`config.mk`:
```
export PLATFORM = ihp-sg13g2
export DESIGN_NAME = fetch_pc_stage_flat
export DESIGN_NICKNAME = d
export VERILOG_FILES = /design/src/rtl/fetch_pc_if.sv /design/src/rtl/fetch_pc_stage.sv /design/src/flat_wrapper.sv
export SDC_FILE = /design/constraint.sdc
export NUM_CORES = 1
export LEC_CHECK = 0
export CORE_MARGIN = 20
export CORE_UTILIZATION = 45
export DETAILED_ROUTE_END_ITERATION = 6
export DONT_BUFFER_PORTS = 1
export GPL_ROUTABILITY_DRIVEN = 0
export REMOVE_ABC_BUFFERS = 1
export SYNTH_ARGS = -nofsm -noshare
export SYNTH_HDL_FRONTEND = slang
export SYNTH_SLANG_ARGS = --single-unit
```
`constraint.sdc`:
```
create_clock -name clk -period 6.35 [get_ports clk]
set_input_delay 0.3175 -clock clk [delete_from_list [all_inputs] [get_ports clk]]
set_output_delay 0.3175 -clock clk [all_outputs]
set_load 0.02 [all_outputs]
```
`src/rtl/fetch_pc_if.sv`:
```
// fetch_pc_if -- bundle between the IF stage and its neighbours.
//
// Groups the hazard-unit controls, the redirect request from EX, the
// instruction-memory request/response pair and the IF/ID register outputs.
//
// Handshake (instruction memory): the stage raises imem_req with imem_addr
// and keeps both unchanged until it sees imem_ready=1 in a cycle where
// imem_req=1. That cycle completes the transfer and imem_rdata is sampled
// in it. imem_ready is ignored while imem_req=0. At most one request is in
// flight.
//
// Modports:
//   master - the fetch stage (drives imem_req/imem_addr and the IF/ID outputs)
//   slave  - the environment (hazard unit, EX redirect, instruction memory)
//
// fsm_state is a debug view of the stage's state register.
interface fetch_pc_if #(
  parameter int WL = 32
);
  logic          stall_f;
  logic          flush_d;
  logic          pc_src;
  logic [WL-1:0] pc_target;
  logic          imem_req;
  logic [WL-1:0] imem_addr;
  logic [WL-1:0] imem_rdata;
  logic          imem_ready;
  logic [WL-1:0] instr_d;
  logic [WL-1:0] pc_d;
  logic [WL-1:0] pc_plus4_d;
  logic          valid_d;
  logic          misalign_f;
  logic [1:0]    fsm_state;

  modport master (
    input  stall_f, flush_d, pc_src, pc_target, imem_rdata, imem_ready,
    output imem_req, imem_addr, instr_d, pc_d, pc_plus4_d, valid_d,
           misalign_f, fsm_state
  );

  modport slave (
    output stall_f, flush_d, pc_src, pc_target, imem_rdata, imem_ready,
    input  imem_req, imem_addr, instr_d, pc_d, pc_plus4_d, valid_d,
           misalign_f, fsm_state
  );
endinterface

```
`src/rtl/fetch_pc_stage.sv`:
```
// fetch_pc_stage -- IF stage of the 5-stage MIPS pipeline.
//
// Owns the fetch PC, issues one instruction-memory read at a time, computes
// PC+4 (modulo 2^WL) and loads the IF/ID register. A one-entry skid buffer
// holds a response that arrives while the hazard unit stalls the stage.
//
// Ports:
//   clk  - rising-edge clock
//   rst  - asynchronous active-high reset
//   bus  - fetch_pc_if.master: stall_f, flush_d, pc_src, pc_target,
//          imem_req/imem_addr/imem_rdata/imem_ready, instr_d, pc_d,
//          pc_plus4_d, valid_d, misalign_f, fsm_state (debug)
//
// Build option: define MISALIGN_TRAP_EN to redirect misaligned targets to
// EXC_VEC and pulse misalign_f. Without it the low two target bits are
// dropped and misalign_f stays 0.
module fetch_pc_stage #(
  parameter int            WL       = 32,
  parameter logic [WL-1:0] RESET_PC = 32'h0000_0000,
  parameter logic [WL-1:0] EXC_VEC  = 32'h8000_0180
) (
  input  logic        clk,
  input  logic        rst,
  fetch_pc_if.master  bus
);

  localparam logic [1:0] S_FETCH = 2'd0;
  localparam logic [1:0] S_WAIT  = 2'd1;
  localparam logic [1:0] S_HOLD  = 2'd2;
  localparam logic [1:0] S_DROP  = 2'd3;

`ifdef MISALIGN_TRAP_EN
  localparam bit TRAP_EN = 1'b1;
`else
  localparam bit TRAP_EN = 1'b0;
`endif

  logic [1:0]    state_q, state_d;
  logic [WL-1:0] fpc_q, fpc_d;       // fetch PC, always the request address
  logic [WL-1:0] tgt_q, tgt_d;       // redirect PC parked while draining DROP
  logic [WL-1:0] skid_q, skid_d;
  logic [WL-1:0] id_instr_q, id_instr_d;
  logic [WL-1:0] id_pc_q, id_pc_d;
  logic [WL-1:0] id_pc4_q, id_pc4_d;
  logic          id_valid_q, id_valid_d;
  logic          mis_q, mis_d;

  logic [WL-1:0] pc_plus4;
  logic [WL-1:0] redir_pc;
  logic          misaligned;
  logic          req_active;
  logic          load;
  logic [WL-1:0] load_word;

  assign pc_plus4   = fpc_q + WL'(4);
  assign misaligned = |bus.pc_target[1:0];
  assign redir_pc   = (TRAP_EN && misaligned) ? EXC_VEC
                    : (bus.pc_target & ~{{(WL-2){1'b0}}, 2'b11});
  assign req_active = (state_q != S_HOLD);

  always_comb begin
    state_d    = state_q;
    fpc_d      = fpc_q;
    tgt_d      = tgt_q;
    skid_d     = skid_q;
    id_instr_d = id_instr_q;
    id_pc_d    = id_pc_q;
    id_pc4_d   = id_pc4_q;
    id_valid_d = id_valid_q;
    mis_d      = 1'b0;
    load       = 1'b0;
    load_word  = bus.imem_rdata;

    if (bus.pc_src) begin
      // Redirect wins over stall, flush and any response this cycle.
      id_valid_d = 1'b0;
      id_instr_d = '0;
      mis_d      = TRAP_EN && misaligned;
      if (req_active && !bus.imem_ready) begin
        // The old request is still in flight: keep presenting it until the
        // memory answers, then switch to the parked target.
        tgt_d   = redir_pc;
        state_d = S_DROP;
      end else begin
        fpc_d   = redir_pc;
        state_d = S_FETCH;
      end
    end else begin
      case (state_q)
        S_FETCH, S_WAIT: begin
          if (bus.imem_ready) begin
            if (bus.stall_f) begin
              skid_d  = bus.imem_rdata;
              state_d = S_HOLD;
            end else begin
              load    = 1'b1;
              fpc_d   = pc_plus4;
              state_d = S_FETCH;
            end
          end else begin
            state_d = S_WAIT;
          end
        end
        S_HOLD: begin
          if (!bus.stall_f) begin
            load      = 1'b1;
            load_word = skid_q;
            fpc_d     = pc_plus4;
            state_d   = S_FETCH;
          end
        end
        S_DROP: begin
          if (bus.imem_ready) begin
            fpc_d   = tgt_q;
            state_d = S_FETCH;
          end
        end
        default: state_d = S_FETCH;
      endcase

      // A flush kills the entry even when a load would have happened; the
      // PC movement above is unaffected.
      if (bus.flush_d) begin
        id_valid_d = 1'b0;
        id_instr_d = '0;
      end else if (load) begin
        id_valid_d = 1'b1;
        id_instr_d = load_word;
        id_pc_d    = fpc_q;
        id_pc4_d   = pc_plus4;
      end
    end
  end

  always_ff @(posedge clk or posedge rst) begin
    if (rst) begin
      state_q    <= S_FETCH;
      fpc_q      <= RESET_PC;
      tgt_q      <= RESET_PC;
      skid_q     <= '0;
      id_instr_q <= '0;
      id_pc_q    <= '0;
      id_pc4_q   <= '0;
      id_valid_q <= 1'b0;
      mis_q      <= 1'b0;
    end else begin
      state_q    <= state_d;
      fpc_q      <= fpc_d;
      tgt_q      <= tgt_d;
      skid_q     <= skid_d;
      id_instr_q <= id_instr_d;
      id_pc_q    <= id_pc_d;
      id_pc4_q   <= id_pc4_d;
      id_valid_q <= id_valid_d;
      mis_q      <= mis_d;
    end
  end

  // Request is gated by rst so nothing is issued while reset is held.
  assign bus.imem_req   = !rst && req_active;
  assign bus.imem_addr  = fpc_q;
  assign bus.instr_d    = id_instr_q;
  assign bus.pc_d       = id_pc_q;
  assign bus.pc_plus4_d = id_pc4_q;
  assign bus.valid_d    = id_valid_q;
  assign bus.misalign_f = mis_q;
  assign bus.fsm_state  = state_q;

endmodule
```
`src/flat_wrapper.sv`:
```
// flat-port wrapper written by rule: the top's interface ports become plain ports
module fetch_pc_stage_flat 
#(
  parameter int            WL       = 32,
  parameter logic [WL-1:0] RESET_PC = 32'h0000_0000,
  parameter logic [WL-1:0] EXC_VEC  = 32'h8000_0180
)
  (clk, rst, bus_stall_f, bus_flush_d, bus_pc_src, bus_pc_target, bus_imem_rdata, bus_imem_ready, bus_imem_req, bus_imem_addr, bus_instr_d, bus_pc_d, bus_pc_plus4_d, bus_valid_d, bus_misalign_f, bus_fsm_state);
  fetch_pc_if #(.WL(WL)) bus_i ();
  input  logic clk;
  input  logic rst;
  input wire logic [$bits(bus_i.stall_f)-1:0] bus_stall_f;
  input wire logic [$bits(bus_i.flush_d)-1:0] bus_flush_d;
  input wire logic [$bits(bus_i.pc_src)-1:0] bus_pc_src;
  input wire logic [$bits(bus_i.pc_target)-1:0] bus_pc_target;
  input wire logic [$bits(bus_i.imem_rdata)-1:0] bus_imem_rdata;
  input wire logic [$bits(bus_i.imem_ready)-1:0] bus_imem_ready;
  output wire logic [$bits(bus_i.imem_req)-1:0] bus_imem_req;
  output wire logic [$bits(bus_i.imem_addr)-1:0] bus_imem_addr;
  output wire logic [$bits(bus_i.instr_d)-1:0] bus_instr_d;
  output wire logic [$bits(bus_i.pc_d)-1:0] bus_pc_d;
  output wire logic [$bits(bus_i.pc_plus4_d)-1:0] bus_pc_plus4_d;
  output wire logic [$bits(bus_i.valid_d)-1:0] bus_valid_d;
  output wire logic [$bits(bus_i.misalign_f)-1:0] bus_misalign_f;
  output wire logic [$bits(bus_i.fsm_state)-1:0] bus_fsm_state;
  assign bus_i.stall_f = bus_stall_f;
  assign bus_i.flush_d = bus_flush_d;
  assign bus_i.pc_src = bus_pc_src;
  assign bus_i.pc_target = bus_pc_target;
  assign bus_i.imem_rdata = bus_imem_rdata;
  assign bus_i.imem_ready = bus_imem_ready;
  assign bus_imem_req = bus_i.imem_req;
  assign bus_imem_addr = bus_i.imem_addr;
  assign bus_instr_d = bus_i.instr_d;
  assign bus_pc_d = bus_i.pc_d;
  assign bus_pc_plus4_d = bus_i.pc_plus4_d;
  assign bus_valid_d = bus_i.valid_d;
  assign bus_misalign_f = bus_i.misalign_f;
  assign bus_fsm_state = bus_i.fsm_state;
  fetch_pc_stage #(.WL(WL), .RESET_PC(RESET_PC), .EXC_VEC(EXC_VEC)) u_core (.clk(clk), .rst(rst), .bus(bus_i));
endmodule
```
---- Word level (Yosys, flattened, before mapping) ----
Cells that the tools add are included.
storage, ports and cells
  register bits ........................... 193
  word-level logic and storage cells ...... 56
  output and inout port bits .............. 133
  input port bits ......................... 70
operators by class
  add/sub/neg operators ................... 1
  bitwise operators ....................... 2
  multiplexer cells ....................... 25
  equality and inequality tests ........... 8
  reductions and logical operators ........ 12
operator list
  cell                   number
  $mux 32                10
  $pmux 32 s3            1
  $add 32x3->32 const B  1
  $mux 2                 6
  $ne 3x3->1 const B     3
  $reduce_and 3->1       3
  $mux 1                 6
  $pmux 2 s3             1
  $eq 2x2->1 const B     2
  $ne 2x2->1 const B     2
  $reduce_and 2->1       2
  $reduce_bool 3->1      1
  $eq 2x1->1 const B     1
  $logic_and 1x1->1      2
  $logic_not 1->1        2
  $logic_not 2->1        1
  $not 1->1              2
  $pmux 1 s2             1
  $reduce_or 2->1        1

---- Depth between registers and ports, before layout ----
Gate-level depths: netlist (run 1).
  word-level depth ........................ 7
  mapped depth ............................ 9
  gate-level depth less buffers ........... 5

---- Worst setup path before layout (run 1) ----
No wires, ideal clock.
  path type ............................... input -> register
  from .................................... input port bus_imem_ready
  to ...................................... register u_core.id_pc_q[17] (netlist: u_core.bus.pc_d[17])
  data arrival time ....................... 1.180 ns
  buffers on the path ..................... 4
  library setup time ...................... 0.123 ns
  stages .................................. 8
  setup slack ............................. 5.047 ns
  required time ........................... 6.227 ns
  path through ............................ buf_1 nand2b_1 a21o_1 buf_1 nor2_1 buf_2 buf_4 mux2_2
on the way
  longest elaborated chain between the ends .. 4
RTL lines
  element                            line                   source
  from (decl)                        flat_wrapper.sv:17     input wire logic [$bits(bus_i.imem_ready)-1:0] bus_imem_ready;
  $mux 1                             fetch_pc_stage.sv:91   if (bus.imem_ready) begin
  $pmux 1 s2                         fetch_pc_stage.sv:89   case (state_q)
  $mux 1                             fetch_pc_stage.sv:74   if (bus.pc_src) begin
  $reduce_and 3->1 (no source line)  -
  to (signal assigned)               fetch_pc_stage.sv:152  id_pc_q <= id_pc_d;
  to (decl)                          fetch_pc_stage.sv:43   logic [WL-1:0] id_pc_q, id_pc_d;
No other way between the ends. The select of a mux whose other input is x is not followed.
A chain may end at the register's enable or synchronous reset.

---- Worst setup path in the final report (run 1) ----
  from .................................... register u_core.fpc_q[4] (netlist: u_core.bus.imem_addr[4])
  to ...................................... register u_core.id_pc4_q[16] (netlist: u_core.bus.pc_plus4_d[16])
on the way
  longest elaborated chain between the ends .. 1
RTL lines
  element                 line                   source
  from (decl)             fetch_pc_stage.sv:39   logic [WL-1:0] fpc_q, fpc_d;
  from (signal assigned)  fetch_pc_stage.sv:148  fpc_q <= fpc_d;
  $add 32x3->32           fetch_pc_stage.sv:55   assign pc_plus4 = fpc_q + WL'(4);
  to (signal assigned)    fetch_pc_stage.sv:153  id_pc4_q <= id_pc4_d;
  to (decl)               fetch_pc_stage.sv:44   logic [WL-1:0] id_pc4_q, id_pc4_d;
No other way between the ends.

==> flow_summary.toml, run 1 <==
[status]
result_of_the_run = "finished, violations left"
failing_checks = "max-fanout violations"

[grt]
grt-ovfl-total = 0
grt.total_usage = 0.0857
antenna_found_initial = 0
vias_in_the_first_global_route = 6851
grt_max_degree = 61
first_pass_grt_wire_length_mm = 53.0

[die]
num_rows = 50
initial_cell_density_of_the_core = 0.463
fp.coreArea_sq_mm = 0.0366
die_area_sq_mm = 0.0547
floorplan.die.width_um = 234
nWellTaps = 0
io_pins = 203
die_y_um = 234

[min_path]
hold-path-cell-count = 1
min_to = "u_core.tgt_q[13]"
min_from = "bus_pc_target[13]"
worst_hold_path_type = "input pin to flop"

[timing]
final.hold.worst_slack_ps = 71.8
fmax_mhz = 475
grt_setup_unrepaired = "false"
total_of_endpoints_with_negative_setup_slack_in_the_final_report = 0
max_slew_margin = 0.775
finalCriticalPeriod_ps = 2110
fraction_of_the_cycle_the_final_worst_path_needs = 0.332
slew_violations = 0
drv_fanout = 1
tightestPinTransition_ps = 565
setup-tns-final_ps = 0
finClkSkew_ps = 7.45
finalHoldViolations = 0

[setup_path]
path_buf_inv = 1
critical_path.cell_chain = "nand4_1 > nor4_1 > buf_1 > and3_1 > xnor2_1 > a21oi_1"
cp_data_arrival_time_ps = 2350
critical_path.max_fanout = 8
path_class = "flop to flop"
crit_path_start_kind = "flop"
worstRegToRegCells = 6
crit-reg2reg-capture = "u_core.bus.pc_plus4_d[16]"
r2r_setup_slack_ps = 4240
dominant_delay_contributor_by_cell_family_on_the_critical_path = "simple AND/OR/NAND/NOR gates"
timing.critical_path.slowest_stage_cell = "nand4_1"
critPathCaptureType = "flop"
critical_path_required_ps = 6590
rr_startpoint = "u_core.bus.imem_addr[4]"
worst_path_largest_cell_delay_ps = 550

[place]
post-dp-hpwl_mm = 27.1
buffer_ports.inserted = 0
placed_area_sq_mm = 0.0166

[yosys]
yosysTopAreaCell = "dfrbpq_1"
synth.yosys.warnings = 1
yosysUniqueCellTypes = 37
post_synth_most_frequent_cells = "187 x dfrbpq_1, 134 x mux2_1, 116 x nor2_1, 54 x a21oi_1, 44 x nor3_1"
syn-instance-count = 870
synth_seq_area_share = 0.541
yosys.area.top_type_share = 0.541
yosys.cell_count.top_type = "dfrbpq_1"
synth-main-ff-cell = "dfrbpq_1"
synth.top_cells.by_area = "dfrbpq_1 54%, mux2_1 14%, nor2_1 5.0%"
syn_area_sq_mm = 0.0169
synth_seq_cells = 187
syn_avg_cell_area_sq_um = 19.5

[pwr]
totalPowerFinal_w = 0.00458
power_density_mw_per_mm2 = 252
ir_worst_vdd_mv = 2.94
cellLeakagePower_nw = 1260

[drt]
wirelength_routed_mm = 35.5
drt_pass1_iterations = 4
detail_route.vias_per_cell = 6.84
drc = 0
drt.antenna.violating_nets = 0
drt_first_iter_violations = 308
vias = 6423
route.detailed.wl_per_inst_um = 37.8

[finish]
sequential_cell_area_sq_mm = 0.00916
number_of_antenna_cells_inserted = 0
design_area_sq_mm = 0.0182
layout.filler_cells = 2045
syn2layout_area_growth_pct = 7.24
multi_input_comb_area_sq_mm = 0.00656
final_layout_size_suffix_gt1_frac = 0.0628
nNetsFinal = 1006

[clock_tree]
clk_pin_slew_ps = 30
post-cts-setup-buffer-count = 0
worst_skew_pair.late_latency_ps = 370
cts_tree = "done"
inserted_clock_buffers = 49
cts-root-buf = "buf_8"
cts_sinks = 187
clock_path_buffers = 3
h-tree-depth = 5
number_of_resized_instances_in_the_post_cts_repair_step = 0
cts.hold.buffers_added = 1

[run]
max-cap-violations = 0
-- sequential cells by signal, indices dropped and copies added, names as in the netlist --
register,flops
u_core.bus.imem_addr,30
u_core.bus.fsm_state,2
u_core.bus.valid_d,1
u_core.bus.instr_d,32
u_core.bus.pc_d,30
u_core.skid_q,32
u_core.tgt_q,30
u_core.bus.pc_plus4_d,30
-- cell type report --
| class | count | area share |
|---|---|---|
| clock buffer | 49 | 0.0828 |
| clock inverter | 5 | 0.00150 |
| inverter | 28 | 0.00839 |
| multi-input combinational | 567 | 0.361 |
| sequential | 187 | 0.505 |
| tie | 7 | 0.00280 |
| timing repair buffer | 96 | 0.0389 |
-- layout by cell type (no fill, tap or decap) --
cell type	n
a21o_1	14
a21oi_1	54
a21oi_2	1
a221oi_1	6
a22oi_1	21
and2_1	4
and3_1	5
and4_1	3
buf_1	95
buf_16	16
buf_8	33
dfrbpq_1	187
dlygate4sd3_1	1
inv_1	33
mux2_1	134
mux2_2	1
nand2_1	31
nand2b_1	6
nand3_1	18
nand3b_1	5
nand4_1	16
nor2_1	116
nor2_2	1
nor2b_1	9
nor3_1	44
nor3_2	2
nor4_1	4
nor4_2	4
o21ai_1	34
or2_1	2
or2_2	1
or3_1	1
or4_1	1
tielo	7
xnor2_1	25
xor2_1	4
-- worst max-delay path by stage --
| stage | from | to | slack (ps) | cells past startpoint |
|---|---|---|---|---|
| 3_3_place_gp | u_core.bus.imem_addr[3] | u_core.bus.pc_plus4_d[16] | 4270 | 6 |
| 4_1_cts | u_core.bus.imem_addr[3] | u_core.bus.pc_plus4_d[16] | 4310 | 6 |
| 3_5_place_dp | bus_pc_src | u_core.bus.pc_d[8] | 4300 | 7 |
| 6_report | u_core.bus.imem_addr[4] | u_core.bus.pc_plus4_d[16] | 4240 | 6 |
| 5_1_grt | u_core.bus.imem_addr[4] | u_core.bus.pc_plus4_d[16] | 4100 | 6 |
| 2_1_floorplan | rst | u_core.bus.fsm_state[0] | 2650 | 1 |
-- worst register-to-register path, stage delays in order (launching register included) --
cell and delay, ps:
dfrbpq_1 340, nand4_1 550, nor4_1 530, buf_1 230, and3_1 170, xnor2_1 100, a21oi_1 70
-- cell families (layout without fill, tap and decap cells) --
| logic type | Yosys count | count (layout) | share of synthesized area |
|---|---|---|---|
| AND/OR/NAND/NOR | 273 | 273 | 0.140 |
| flip-flops | 187 | 187 | 0.541 |
| multiplexers | 135 | 135 | 0.145 |
| AO/OA/AOI/OAI | 130 | 130 | 0.0771 |
| buffers and inverters | 115 | 178 | 0.0713 |
| XOR/XNOR | 29 | 29 | 0.0249 |
| other | 1 | 7 | 0.000429 |
-- per-stage QoR --
| stage | utilization | setup WS [ps] | cells |
|---|---|---|---|
| 2_1_floorplan | - | 2650 | 789 |
| 3_3_place_gp | 0.454 | 4270 | 884 |
| 3_5_place_dp | 0.454 | 4300 | 884 |
| 4_1_cts | 0.497 | 4310 | 939 |
| 5_1_grt | 0.497 | 4100 | 939 |
| 6_report | 0.497 | 4240 | 939 |
-- power by group --
group / total [W] / internal [W] / switching [W]
Sequential: 0.00267 / 0.00225 / 0.000420
Clock: 0.00113 / 0.000750 / 0.000376
Combinational: 0.000781 / 0.000382 / 0.000399
Total: 0.00458 / 0.00338 / 0.00119
-- per-layer routing --
layer | part of all wire | wire length, um | up-vias | global-route usage
Metal4 | 0.026 | 938 | 3 | 0.000719
Metal5 | 0.00068 | 24 | - | 0
Metal1 | - | - | 3278 | -
Metal2 | 0.48 | 17200 | 3001 | 0.198
Metal3 | 0.49 | 17300 | 141 | 0.149
Power figures use the tool's default switching activity.
==> inputs of run 2 (changes only) <==
Clock period 6.35 ns to 1.86 ns, I/O delays scaled along.
==> flow_summary.toml, run 2 (same netlist as run 1, synthesis figures left out) <==
[clock_tree]
cts-root-buf = "buf_8"
clock_path_buffers = 3
inserted_clock_buffers = 49
h-tree-depth = 5
post-cts-setup-buffer-count = 0
cts_sinks = 187
cts_tree = "done"
worst_skew_pair.late_latency_ps = 380
clk_pin_slew_ps = 30

[setup_path]
timing.critical_path.slowest_stage_cell = "a21oi_1"
cp_data_arrival_time_ps = 1850
critPathCaptureType = "flop"
worst_path_largest_cell_delay_ps = 350
critical_path_required_ps = 2100
worst_path_most_repeated_cell = "buf_1"
critical_path.cell_chain = "buf_1 > mux2_1 > a21oi_1 > buf_1 > a21o_1 > a22oi_1"
crit_path_start_kind = "flop"
path_class = "flop to flop"
critical_path.max_fanout = 8

[drt]
vias = 6805
drt_pass1_iterations = 4
drt_first_iter_violations = 293
route.detailed.wl_per_inst_um = 35.7
drt.antenna.violating_nets = 0
wirelength_routed_mm = 37.4
detail_route.vias_per_cell = 6.51
drc = 0

[die]
num_rows = 50
fp.coreArea_sq_mm = 0.0366
die_area_sq_mm = 0.0547
die_y_um = 234
initial_cell_density_of_the_core = 0.463
io_pins = 203
nWellTaps = 0
floorplan.die.width_um = 234

[grt]
grt.total_usage = 0.0889
vias_in_the_first_global_route = 7191
grt-ovfl-total = 0
first_pass_grt_wire_length_mm = 55.0
grt_max_degree = 30
antenna_found_initial = 0

[place]
dp_worst_setup_slack_ps = 295
post-dp-hpwl_mm = 27.4
buffer_ports.inserted = 0

[finish]
most_used_cells_in_the_layout_excluding_fill_and_tap_cells = "187 x dfrbpq_1, 134 x mux2_1, 116 x nor2_1, 114 x buf_1, 69 x dlygate4sd3_1"
syn2layout_area_growth_pct = 16.0
nNetsFinal = 1112
final_layout_size_suffix_gt1_frac = 0.0746
number_of_antenna_cells_inserted = 0
final_core_utilization = 0.537
mostFrequentLayoutCell = "dfrbpq_1"

[timing]
grt_setup_unrepaired = "false"
finalHoldViolations = 3
fraction_of_the_cycle_the_final_worst_path_needs = 0.866
tightestPinTransition_ps = 412
fmax_mhz = 621
max_slew_margin = 0.836
finalCriticalPeriod_ps = 1610
slew_violations = 0
total_of_endpoints_with_negative_setup_slack_in_the_final_report = 0
finClkSkew_ps = 14.3
drv_fanout = 1
final.setup.worst_slack_ps = 250
setup-tns-final_ps = 0
final.hold.worst_slack_ps = -14.3

[pwr]
power_density_mw_per_mm2 = 809
cellLeakagePower_nw = 1210
ir_worst_vdd_mv = 11.2

[min_path]
worst_hold_path_type = "input pin to flop"

[status]
result_of_the_run = "finished, violations left"
failing_checks = "negative hold slack, max-fanout violations"

[run]
max-cap-violations = 0
## run 2: repair_timing
| action | CTS | global route |
|---|---|---|
| resized for setup | 0 | 0 |
| hold buffers | 69 | 0 |
| endpoints found under the hold margin | 126 | 0 |
| endpoints found under the setup margin | 0 | 0 |
## run 2: metal layers
layer	GRT usage	wire length, um
Metal4	0.00112	591
Metal2	0.211	19200
Metal3	0.149	17600
Metal5	0	3
## run 2: area by class of cell
class,count,area (sq um)
clock buffer,49,1500
clock inverter,5,27.2
fill,1882,16900
inverter,28,152
multi-input combinational,567,6560
sequential,187,9160
tie,7,50.8
timing repair buffer,202,2190
## run 2: worst paths after layout
kind / start / endpoint / slack, ps / cells after the start
worst min register to register: u_core.tgt_q[2] / u_core.tgt_q[2] / 320 / 1
max in group asynchronous: rst / u_core.tgt_q[24] / 1190 / 4
worst max-delay path: u_core.bus.fsm_state[0] / u_core.bus.imem_addr[30] / 250 / 6
min in group asynchronous: rst / u_core.bus.pc_d[3] / 140 / 2
worst max register to register: u_core.bus.fsm_state[0] / u_core.bus.imem_addr[30] / 250 / 6
worst min-delay path: bus_pc_src / u_core.bus.imem_addr[30] / -10 / 4
## run 2: power breakdown
part           internal (W)  switching (W)  total, W
Combinational       0.00148        0.00158   0.00306
Clock               0.00256        0.00127   0.00383
Sequential          0.00768        0.00131   0.00899
## run 2: critical path, delay by kind of cell, from the launching register on
family	cells	cell delay, ps
AOI/OAI and AO/OA	3	540
buffers and inverters	2	510
muxes	1	240
DFF	1	180
## run 2: through the flow
stage,power (W),instance area [sq um],std cells
global placement,0.0119,17000,918
finish,0.0159,19600,1045
floorplan,0.0109,15900,789
detailed placement,0.0120,17000,918
CTS,0.0160,19600,1041
global route,0.0166,19600,1045
